<file path="config.mk">
export PLATFORM = asap7
export DESIGN_NAME = beta_fetch_pc
export DESIGN_NICKNAME = d
export VERILOG_FILES = /design/src/rtl/beta_fetch_pc.sv
export SDC_FILE = /design/constraint.sdc
export NUM_CORES = 1
export LEC_CHECK = 0
export ABC_CLOCK_PERIOD_IN_PS = 790
export BUFFER_PORTS_ARGS = -buffer_cell BUFx4_ASAP7_75t_R
export CAP_MARGIN = 20
export CORE_UTILIZATION = 56
export CORNER = WC
export DETAILED_ROUTE_END_ITERATION = 8
export GPL_TIMING_DRIVEN = 1
export HOLD_SLACK_MARGIN = 2.0
export PLACE_DENSITY = 0.92
export SLEW_MARGIN = 20
export SYNTH_ARGS = -nofsm -noshare
export SYNTH_HDL_FRONTEND = slang
export SYNTH_SLANG_ARGS = --single-unit
</file>
<file path="constraint.sdc">
# times in ps, capacitances in fF
create_clock -name clk -period 790 [get_ports clk]
set_clock_uncertainty 5 [all_clocks]
set_input_delay 158 -clock clk [delete_from_list [all_inputs] [get_ports clk]]
set_output_delay 158 -clock clk [all_outputs]
set_load 0.5 [all_outputs]
</file>
<file path="src/rtl/beta_fetch_pc.sv">
// beta_fetch_pc: Beta program counter and two-state instruction fetch.
// Ports: clk/reset, irq_in; imem req/addr/ack/data; pcsel, ra_data from
// the decoder; pc, pc_plus4, instr_valid, decoded fields, irq_take out.
`timescale 1ns/1ps
module beta_fetch_pc #(
  parameter logic [31:0] RESET_PC = 32'h8000_0000,
  parameter logic [31:0] ILLOP_PC = 32'h8000_0004,
  parameter logic [31:0] XADR_PC  = 32'h8000_0008
) (
  input  logic        clk,
  input  logic        reset,
  input  logic        irq_in,
  output logic        imem_req,
  output logic [31:0] imem_addr,
  input  logic        imem_ack,
  input  logic [31:0] imem_data,
  input  logic [2:0]  pcsel,
  input  logic [31:0] ra_data,
  output logic [31:0] pc,
  output logic [31:0] pc_plus4,
  output logic        instr_valid,
  output logic [5:0]  opcode,
  output logic [4:0]  rc,
  output logic [4:0]  ra,
  output logic [4:0]  rb,
  output logic [15:0] literal,
  output logic        irq_take
);

  typedef enum logic {
    FETCH = 1'b0,
    EXEC  = 1'b1
  } state_t;

  state_t      state;
  logic [31:0] ir;
  logic        irq_s1;
  logic        irq_s2;
  logic        irq_s3;
  logic        irq_pending;
  logic        irq_rise;
  logic [30:0] br_off;
  logic [31:0] br_pc;
  logic [31:0] jmp_pc;
  logic [31:0] next_pc;

  // request is killed combinationally so a reset abandons the fetch
  assign imem_req    = (state == FETCH) & ~reset;
  assign imem_addr   = {pc[31:2], 2'b00};
  assign instr_valid = (state == EXEC);

  assign opcode  = ir[31:26];
  assign rc      = ir[25:21];
  assign ra      = ir[20:16];
  assign rb      = ir[15:11];
  assign literal = ir[15:0];

  // supervisor bit rides outside the 31-bit adder
  assign pc_plus4 = {pc[31], pc[30:0] + 31'd4};

  assign br_off = {{13{literal[15]}}, literal, 2'b00};
  assign br_pc  = {pc[31], pc_plus4[30:0] + br_off};

  // JMP may clear the supervisor bit, never set it
  assign jmp_pc = {pc[31] & ra_data[31], ra_data[30:0]}
                & 32'hFFFF_FFFC;

  assign irq_rise = irq_s2 & ~irq_s3;
  assign irq_take = (state == EXEC) & irq_pending & ~pc[31];

  always_comb begin
    next_pc = ILLOP_PC;
    unique case (pcsel)
      3'd0:    next_pc = pc_plus4;
      3'd1:    next_pc = br_pc;
      3'd2:    next_pc = jmp_pc;
      3'd4:    next_pc = XADR_PC;
      default: next_pc = ILLOP_PC;
    endcase
  end

  always_ff @(posedge clk or posedge reset) begin
    if (reset) begin
      state <= FETCH;
      pc    <= RESET_PC;
      ir    <= '0;
    end else begin
      unique case (state)
        FETCH: begin
          if (imem_ack) begin
            ir    <= imem_data;
            state <= EXEC;
          end
        end
        EXEC: begin
          pc    <= next_pc & 32'hFFFF_FFFC;
          state <= FETCH;
        end
      endcase
    end
  end

  // a fresh edge beats the clear from a taken interrupt
  always_ff @(posedge clk or posedge reset) begin
    if (reset) begin
      irq_s1      <= 1'b0;
      irq_s2      <= 1'b0;
      irq_s3      <= 1'b0;
      irq_pending <= 1'b0;
    end else begin
      irq_s1 <= irq_in;
      irq_s2 <= irq_s1;
      irq_s3 <= irq_s2;
      if (irq_rise)
        irq_pending <= 1'b1;
      else if (irq_take)
        irq_pending <= 1'b0;
    end
  end

endmodule
</file>
## After elaboration in Yosys (flattened, before gate mapping)

Cells that the tools add are included.

| storage, ports and cells | value |
|---|---|
| word-level logic and storage cells | 33 |
| bits in read-only memories | 0 |
| input bits | 71 |
| memories | 0 |
| bits in registers | 67 |
| output and inout bits | 136 |
| RAM bits | 0 |
| latch bits | 0 |

| cells by class | value |
|---|---|
| multiplexer cells | 5 |
| equal/unequal tests | 3 |
| $lt $le $gt $ge | 0 |
| div/mod/pow operators | 0 |
| reductions and logical operators | 4 |
| bitwise logic cells | 11 |
| multipliers | 0 |
| shifts and indexed selects | 0 |
| add/subtract/negate cells | 2 |

Operators with widths:

| cell | count |
|---|---|
| 32-bit one-hot mux with 4 select lines | 1 |
| 31-bit by 3-bit adder with 31-bit output (second input constant) | 1 |
| 31-bit adder | 1 |
| 1-bit NOT | 6 |
| 1-bit bitwise AND | 5 |
| 3-bit by 1-bit equality test with 1-bit output (second input constant) | 1 |
| 3-bit by 2-bit equality test with 1-bit output (second input constant) | 1 |
| 3-bit equality test (second input constant) | 1 |
| 3-bit logical NOT | 1 |
| 1-bit 2-to-1 mux | 3 |
| 3-bit AND reduction | 1 |
| 1-bit one-hot mux with 2 select lines | 1 |
| 2-bit AND reduction | 1 |
| 2-bit nonzero test | 1 |

## Depth between registers and ports, before layout

Gate-level depths: netlist of run 1.

| depth | value |
|---|---|
| depth after elaboration | 4 |
| gate-level depth with buffers | 15 |
| depth with buffers taken out | 12 |

## Worst setup path before layout of run 1

No wires, ideal clock.

| timing path | value |
|---|---|
| path kind | reg2reg |
| start point | register pc[4] |
| end point | register pc[24] |
| path slack | 35.8 ps |
| arrival time | 738.3 ps |
| setup time | 10.9 ps |
| cell stages (with the launch flop) | 15 |
| data required time | 774.1 ps |
| period minus slack after synthesis | 754.2 ps |
| cell sequence | DFFASRHQNx1 -> BUFx6f -> OR5x1 -> BUFx3 -> OR4x1 -> BUFx6f -> XNOR2x2 -> INVx5 -> XNOR2x2 -> AND3x1 -> OA211x2 -> OA31x2 -> OR4x1 -> OA211x2 -> BUFx3 |

| between the ends | value |
|---|---|
| longest elaborated chain between the ends | 3 |

RTL lines:

| what | line | RTL |
|---|---|---|
| start, declared | 19 | `output logic [31:0] pc,` |
| start signal, assigned | 96 | `pc <= next_pc & 32'hFFFF_FFFC;` |
| 31-bit by 3-bit adder with 31-bit output | 59 | `assign pc_plus4 = {pc[31], pc[30:0] + 31'd4};` |
| named net pc_plus4[15] | 20 | `output logic [31:0] pc_plus4,` |
| 31-bit adder | 62 | `assign br_pc = {pc[31], pc_plus4[30:0] + br_off};` |
| 32-bit one-hot mux with 4 select lines | 73 | `unique case (pcsel)` |

The timed path passes the listed nets, and every way through them passes these cells.
A chain may end at the register's enable or synchronous reset.

## Final worst setup path of run 1

| timing path | value |
|---|---|
| start point | register pc[14] |
| end point | output pc_plus4[30] |

| between the ends | value |
|---|---|
| longest elaborated chain between the ends | 1 |

RTL lines:

| what | line |
|---|---|
| 31-bit by 3-bit adder with 31-bit output | 59 |
| end, declared | 20 |

No other way between the ends.

==> flow_metrics.py, run 1 <==
metrics = {
    "run_status": {
        "status": "completed",
    },
    "logic_synthesis": {
        "synth_area_um2": 110,
        "synth_top_area_frac": 0.231,
        "post-synth-top-count-cell": "BUFx2",
        "seq_area_frac_synth": 0.231,
        "synth_top_cell_by_area": "DFFASRHQNx1",
        "synthDistinctLibCells": 43,
        "synthTopCellsByArea": "DFFASRHQNx1 23%, XNOR2x2 7.2%, BUFx2 6.6%",
        "syn-instance-count": 898,
        "async_reset_ff_frac": 1.00,
        "yosys_most_used_dff": "DFFASRHQNx1",
        "synth.top_cells.by_count": "100 x BUFx2, 90 x INVx1, 71 x OA21x2",
        "syn_area_per_cell_um2": 0.122,
        "yosys_warnings": 1,
        "ys_ff_latch": 67,
    },
    "die": {
        "core_area_um2": 192,
        "initial_core_util": 0.572,
        "dieHeight_um": 16.0,
        "die_area_um2": 256,
        "die_w_um": 16.0,
        "rows": 51,
        "ios": 207,
    },
    "sta": {
        "worst_pin_slew_ps": 220,
        "fmax_ghz": 1.29,
        "max_slew_margin": 0.312,
        "hold_ws_ps": 58.3,
        "finalCriticalPeriod_ps": 778,
        "period_share": 0.984,
        "final-setup-viol-count": 0,
        "hold_viol_final": 0,
        "final_max_slew_viol_count": 0,
        "rsz0062_at_grt": "yes",
        "setup_tns_ps": 0,
    },
    "global_routing": {
        "grt_use_total": 0.128,
        "grt_pass1_vias": 8733,
        "grt_pass1_wl_um": 4340,
        "gr-total-overflow": 0,
        "grt_max_degree": 47,
    },
    "power": {
        "sw_frac_of_total": 0.413,
        "switchingPower_w": 0.000190,
        "p_int_w": 0.000269,
        "p_seq_frac": 0.212,
        "power.density_mw_per_mm2": 3420,
        "combPwrFrac": 0.651,
        "p_clk_frac": 0.137,
        "leakage_nw": 1380,
        "vdd_drop_max_v": 0.00118,
    },
    "cts": {
        "clock_latency_ps": 99,
        "cts_tree": "done",
        "htreeDepth": 3,
        "cts.clk_slew.worst_paths_ps": 46,
        "cts_buffers": 9,
        "cts_buffer_depth": 2,
        "clock-sinks": 67,
        "root_buffer": "BUFx4",
    },
    "run": {
        "max_cap_violations": 0,
    },
    "route": {
        "routed_via_density": 7.80,
        "drt_iter0_markers": 272,
        "drc_errors": 0,
        "dr.pass1.iters": 4,
        "ant_nets": 0,
        "wl_per_cell_um": 2.27,
        "vias": 9545,
        "finalWirelength_um": 2780,
    },
    "cells_and_area": {
        "seq_area_um2": 25.4,
        "multiInputGateArea_um2": 71.8,
        "syn_to_final_growth_pct": 22.5,
        "nets": 1189,
        "drive_gt1_frac": 0.481,
        "fin_util": 0.701,
        "antenna_cells": 0,
        "layout.filler_cells": 937,
    },
    "setup_path": {
        "ff2ff_setup_slack_ps": 22,
        "crit_type": "register to primary output",
        "cp.arrival_ps": 615,
        "startpoint_type": "register",
        "worst_setup_path_end_kind": "primary output",
        "path_max_fanout": 8,
        "required_ps": 627,
    },
    "place": {
        "port_buffers": 198,
        "hpwl_um": 2160,
        "gp_congestion": 0.596,
    },
    "worst_hold_path": {
        "hold_class": "register to register",
    },
}
worst max-delay path: stages, from the launching register on:
cell and delay, ps:
DFFASRHQNx1 104, OR5x1 87, OR4x2 87, BUFx12f 36, OR4x1 67, NOR2x1 26, XNOR2x2 63, BUFx4 42
final timing paths:
path,cells after the start,end,start
hold / removal,1,irq_s2,irq_s1
hold reg to reg,1,irq_s2,irq_s1
min in group asynchronous,2,irq_s2,reset
setup / recovery,7,pc_plus4[30],pc[14]
max in group asynchronous,3,pc[15],reset
setup reg to reg,11,pc[28],pc[14]
final cells by class:
class / instances / area share
repair buffers: 245 / 0.179
well taps: 102 / 0.0221
clock buffers: 9 / 0.00683
inverters: 96 / 0.0327
flip-flops and latches: 67 / 0.189
clock inverters: 7 / 0.0128
tie cells: 73 / 0.0237
multi-input cells: 625 / 0.534
metrics by stage:
stage	worst slack (ps)	power [W]	std cells	area, µm²
finish	12.4	0.000460	1224	135
global route	-5.48	0.000477	1224	135
detailed placement	36.3	0.000396	1202	131
CTS	3.11	0.000459	1220	134
global placement	44.6	0.000392	1202	131
floorplan	35.8	0.000323	969	113
timing repair:
| item | CTS | global route |
|---|---|---|
| setup buffers | 2 | 4 |
| cloned | 0 | 0 |
| hold buffers | 0 | 0 |
| resized for setup | 1 | 3 |
| setup endpoints to repair | 8 | 4 |
| pin swaps | 2 | 2 |
kinds of logic after synthesis:
family | after synthesis | share of synthesized area
xor gates and xnor gates | 59 | 0.0863
buffers and inverters | 204 | 0.115
other | 2 | 0.000797
and+or+nand+nor | 296 | 0.255
DFF | 67 | 0.231
adders and majority gates | 4 | 0.00544
AOI/OAI and AO/OA | 266 | 0.306
metal layers:
metal,track usage,part of all wire,wire length (µm)
M2,0.279,0.33,904
M3,0.269,0.51,1420
M4,0.0305,0.12,329
M5,0.0425,0.043,120
M6,0,0,0
M7,0,0,0
flip-flops by register name, indices dropped and copies added (netlist names):
signal       cells
instr_valid      1
pc              30
irq_s1           1
irq_pending      1
irq_s2           1
irq_s3           1
ir              32
power by group through the flow:
stage | sequential [W] | clock [W] | combinational [W]
after floorplan | 0.0000968 | 0 | 0.000226
after global placement | 0.0000993 | 0 | 0.000293
after detailed placement | 0.0000996 | 0 | 0.000296
after CTS | 0.0000977 | 0.0000634 | 0.000298
after global routing | 0.0000989 | 0.0000665 | 0.000311
final | 0.0000977 | 0.0000631 | 0.000300
placed cells by master (no fill, tap or decap), types with 34 or more instances in the layout:
master and count:
BUFx2 39, OA21x2 71, OR2x2 57, DFFASRHQNx1 67, AO21x1 45, NOR2x1 39, BUFx4 207, XNOR2x2 49
NAND2x1 38, AO221x1 34, OR3x1 39, TIEHIx1 67, INVx1 86
(Power assumes the default switching activity.)
==> run 2, diff against run 1 <==
Settings changed: ABC_CLOCK_PERIOD_IN_PS 790 to 930, BUFFER_PORTS_ARGS -buffer_cell BUFx4_ASAP7_75t_R to default, CORE_UTILIZATION 56 to 64, DONT_BUFFER_PORTS from default to 1, PLACE_DENSITY 0.92 to 0.9.
Clock period 790 ps to 930 ps, I/O delays scaled along.
==> run 2 against run 1 <==
Worst setup slack gained 61 ps. Register-to-register slack gained 79 ps. Power shrank 26%. Global-route usage grew 0.52 points. Die area shrank 11%. Critical path depth shrank 1. Largest power group unchanged.
==> flow_metrics.py, run 2 (synthesis results as in run 1) <==
metrics = {
    "route": {
        "vias": 8538,
        "routed_via_density": 8.58,
        "ant_nets": 0,
        "drt_iter0_markers": 359,
        "wl_per_cell_um": 2.57,
        "dr.pass1.iters": 5,
        "finalWirelength_um": 2560,
        "drc_errors": 0,
    },
    "sta": {
        "rsz0062_at_grt": "no",
        "fmax_ghz": 1.17,
        "period_share": 0.921,
        "final_max_slew_viol_count": 0,
        "worst_pin_slew_ps": 233,
        "finalCriticalPeriod_ps": 856,
        "final-setup-viol-count": 0,
        "max_slew_margin": 0.270,
        "setup_tns_ps": 0,
        "hold_viol_final": 0,
    },
    "global_routing": {
        "grt_pass1_vias": 7623,
        "gr-total-overflow": 0,
        "grt_use_total": 0.133,
        "grt_max_degree": 50,
        "grt_pass1_wl_um": 3900,
    },
    "cts": {
        "cts_resized": 0,
        "cts.clk_slew.worst_paths_ps": 46,
        "cts_tree": "done",
        "postCtsSetupBuffers": 0,
        "cts_buffer_depth": 2,
        "clock-sinks": 67,
        "htreeDepth": 3,
        "root_buffer": "BUFx4",
        "cts_buffers": 9,
        "clock_latency_ps": 98,
        "cts-hold-fix-buffers": 0,
    },
    "place": {
        "gp_congestion": 0.575,
        "hpwl_um": 1910,
        "place_area_um2": 109,
        "dp.cells": 979,
        "port_buffers": 0,
    },
    "cells_and_area": {
        "top_register": "ir",
        "drive_gt1_frac": 0.349,
        "layout.cells.most_common_list": "86 x INVx1, 71 x OA21x2, 67 x DFFASRHQNx1, 67 x TIEHIx1, 57 x OR2x2",
        "antenna_cells": 0,
        "fin_util": 0.659,
        "nets": 966,
        "final_common_cell": "INVx1",
        "largest_register_ffs": 32,
        "fin_area_um2": 112,
        "syn_to_final_growth_pct": 1.61,
        "fin_cells": 995,
        "largestRegisters": "ir (32), pc (30)",
    },
    "setup_path": {
        "path_max_fanout": 10,
        "path_cells": "OR5x1, OR4x1, BUFx2, OR4x1, NOR2x1, XNOR2x2",
        "required_ps": 739,
        "cp.arrival_ps": 665,
        "cpPeakStageDelay_ps": 127,
        "worst_setup_path_end_kind": "primary output",
        "startpoint_type": "register",
        "crit_type": "register to primary output",
        "path_common_cell": "OR4x1",
        "slowest_stage": "DFFASRHQNx1",
    },
    "run_status": {
        "status": "completed",
    },
    "power": {
        "power.density_mw_per_mm2": 3040,
        "sw_frac_of_total": 0.449,
        "combPwrFrac": 0.584,
        "p_clk_frac": 0.159,
        "leakage_nw": 992,
        "switchingPower_w": 0.000152,
        "vdd_drop_max_v": 0.00120,
        "p_seq_frac": 0.257,
        "p_int_w": 0.000186,
    },
    "worst_hold_path": {
        "hold_class": "input pin to register",
    },
    "die": {
        "core_area_um2": 169,
        "ios": 207,
        "dieHeight_um": 15.1,
        "initial_core_util": 0.648,
        "die_area_um2": 228,
        "die_w_um": 15.1,
        "rows": 48,
    },
    "run": {
        "max_cap_violations": 0,
    },
}
==> run 2: path summary, 6_finish.rpt <==
check                           cells past startpoint    from            to  slack [ps]
worst max-delay path                                6  pc[12]  pc_plus4[30]          74
worst min-delay path                                0  irq_in        irq_s1          47
worst max register to register                     10  pc[12]        pc[30]         102
worst min register to register                      1  irq_s1        irq_s2          57
max in group asynchronous                           2   reset        pc[31]         608
min in group asynchronous                           1   reset        ir[17]          96
==> run 2: critical path: cells and delay by family, from the launching register on <==
family                    cells  cell delay [ps]
xor gates and xnor gates      1               64
and+or+nand+nor               4              299
buffers and inverters         1               72
DFF                           1              127
==> run 2: metrics by stage <==
stage	power [W]	setup WS, ps	hold WS (ps)
after floorplan	0.000274	134	62.2
after detailed placement	0.000285	119	62.7
final	0.000340	73.7	46.8
after global placement	0.000283	123	63.1
after global routing	0.000351	60.7	39.1
after CTS	0.000338	78.2	44.1
==> run 2: power groups by stage <==
stage               logic (W)  clock network (W)  registers (W)
detailed placement   0.000196                  0      0.0000889
floorplan            0.000192                  0      0.0000822
global placement     0.000194                  0      0.0000886
global route         0.000207          0.0000563      0.0000883
CTS                  0.000197          0.0000541      0.0000872
finish               0.000198          0.0000540      0.0000874
==> run 2: layer usage <==
layer	vias to the layer above	routed length (µm)	GRT usage
M1	3041	-	-
M2	4483	762	0.284
M3	815	1260	0.276
M4	197	404	0.0459
M5	2	130	0.0431
M6	0	1	0
M7	-	0	0.000755
==> run 2: final cells by class <==
cell class                      instances  area [µm²]
Multi-Input combinational cell        625        71.6
Fill cell                             850        57.8
Sequential cell                        67        25.4
Inverter                               96        4.40
Tie cell                               73        3.19
Tap cell                               96        2.80
Timing Repair Buffer                   22        1.63
Clock inverter                          7        1.57
Clock buffer                            9       0.919
==> run 3, diff against run 2 <==
Settings changed: CORE_UTILIZATION 64 to 45, PLACE_DENSITY 0.9 to 0.7.
==> run 3 against run 2 <==
Global-route usage down 3.0 points. Flip-flop and latch count unchanged. Power barely moved. Worst setup slack got worse by 13 ps. Hold slack gained 0.14 ps. Critical path depth unchanged. Final area up 0.78%. Largest cell class unchanged. Via count is 0.64% lower. Critical path type unchanged.
==> flow_metrics.py, run 3 (synthesis results as in run 1) <==
metrics = {
    "cts": {
        "htreeDepth": 3,
        "cts_buffers": 9,
        "cts.clk_slew.worst_paths_ps": 46,
        "root_buffer": "BUFx4",
        "cts_buffer_depth": 2,
        "clock_latency_ps": 99,
        "cts-hold-fix-buffers": 0,
        "cts_resized": 0,
        "clock-sinks": 67,
        "cts_tree": "done",
        "postCtsSetupBuffers": 0,
    },
    "sta": {
        "finalCriticalPeriod_ps": 869,
        "final_max_slew_viol_count": 0,
        "rsz0062_at_grt": "no",
        "final-setup-viol-count": 0,
        "period_share": 0.934,
        "hold_viol_final": 0,
        "max_slew_margin": 0.296,
        "worst_pin_slew_ps": 225,
        "fmax_ghz": 1.15,
        "setup_tns_ps": 0,
    },
    "power": {
        "power.density_mw_per_mm2": 3020,
        "leakage_nw": 1000,
        "p_seq_frac": 0.257,
        "power_w": 0.000340,
        "combPwrFrac": 0.585,
        "switchingPower_w": 0.000152,
        "p_clk_frac": 0.158,
        "p_int_w": 0.000186,
        "vdd_drop_max_v": 0.000878,
        "sw_frac_of_total": 0.448,
    },
    "route": {
        "dr.pass1.iters": 4,
        "finalWirelength_um": 2710,
        "wl_per_cell_um": 2.66,
        "vias": 8483,
        "wl_m3_um": 1290,
        "dr.max_layer_used": "M5",
        "route.m4.wl_um": 329,
        "m2_length_um": 947,
        "ant_nets": 0,
        "drt_iter0_markers": 231,
        "drc_errors": 0,
        "routed_via_density": 8.35,
    },
    "worst_hold_path": {
        "hold_class": "input pin to register",
        "holdPathStages": 0,
    },
    "cells_and_area": {
        "syn_to_final_growth_pct": 2.40,
        "nets": 969,
        "largestRegisters": "ir (32), pc (30)",
        "antenna_cells": 0,
        "drive_gt1_frac": 0.351,
        "largest_register_ffs": 32,
        "final_common_cell": "INVx1",
        "fin_area_um2": 112,
        "layout.cells.most_common_list": "86 x INVx1, 71 x OA21x2, 67 x DFFASRHQNx1, 67 x TIEHIx1, 57 x OR2x2",
        "top_register": "ir",
    },
    "global_routing": {
        "grt_max_degree": 46,
        "grt_pass1_wl_um": 4030,
        "grt_pass1_vias": 7555,
        "grt_use_total": 0.104,
        "gr-total-overflow": 0,
    },
    "setup_path": {
        "required_ps": 739,
        "cp.depth": 6,
        "worstRegToRegCells": 11,
        "cp_num_buf_inv": 1,
        "slowest_stage": "DFFASRHQNx1",
        "crit_type": "register to primary output",
        "path_common_cell": "OR4x1",
        "startpoint_type": "register",
        "worst_setup_path_end_kind": "primary output",
        "path_max_fanout": 21,
        "cp.arrival_ps": 678,
        "path_cells": "OR2x2, OR4x1, BUFx3, OR4x1, NOR2x1, XNOR2x2",
        "cpPeakStageDelay_ps": 153,
        "path_delay_family": "simple AND/OR/NAND/NOR gates",
    },
    "place": {
        "hpwl_um": 2040,
        "place_area_um2": 110,
        "port_buffers": 0,
        "gp_congestion": 0.602,
    },
    "die": {
        "ios": 207,
        "dieHeight_um": 17.6,
        "die_area_um2": 310,
        "initial_core_util": 0.459,
        "core_area_um2": 239,
        "rows": 57,
        "die_w_um": 17.6,
    },
    "run": {
        "max_cap_violations": 0,
    },
    "run_status": {
        "status": "completed",
    },
}
[run 3: power groups by stage]
stage / Combinational (W) / Sequential, W / Clock, W
after global routing: 0.000208 / 0.0000883 / 0.0000568
final: 0.000199 / 0.0000871 / 0.0000538
after floorplan: 0.000192 / 0.0000822 / 0
after detailed placement: 0.000198 / 0.0000889 / 0
after CTS: 0.000198 / 0.0000872 / 0.0000547
after global placement: 0.000196 / 0.0000887 / 0
[run 3: final cells by class]
type                            instances  area [µm²]
Fill cell                            1280         127
Multi-Input combinational cell        625        71.6
Sequential cell                        67        25.4
Inverter                               96        4.40
Tap cell                              114        3.32
Tie cell                               73        3.19
Timing Repair Buffer                   25        1.98
Clock inverter                          7        1.57
Clock buffer                            9       0.919
[run 3: per-stage QoR]
| step | setup WS [ps] | instances | util | hold WS, ps |
|---|---|---|---|---|
| finish | 61.1 | 1016 | 0.470 | 47.0 |
| global route | 35.0 | 1016 | 0.470 | 37.5 |
| CTS | 61.2 | 1014 | 0.469 | 42.9 |
| detailed placement | 135 | 998 | 0.458 | 65.4 |
| global placement | 137 | 998 | 0.458 | 63.7 |
| floorplan | 134 | 969 | - | 62.2 |
[run 3: worst paths after layout]
check | endpoint | slack [ps] | from
setup / recovery | pc_plus4[30] | 61 | pc[7]
hold / removal | irq_s1 | 47 | irq_in
setup reg to reg | pc[28] | 124 | pc[7]
hold reg to reg | irq_s2 | 60 | irq_s1
max in group asynchronous | ir[18] | 627 | reset
min in group asynchronous | ir[16] | 92 | reset
[run 3: layer usage]
metal  up-vias  global-route usage
M5           0              0.0337
M7           -                   0
M2        4664               0.224
M1        3047                   -
M6           0                   0
M4         169              0.0373
M3         603               0.210
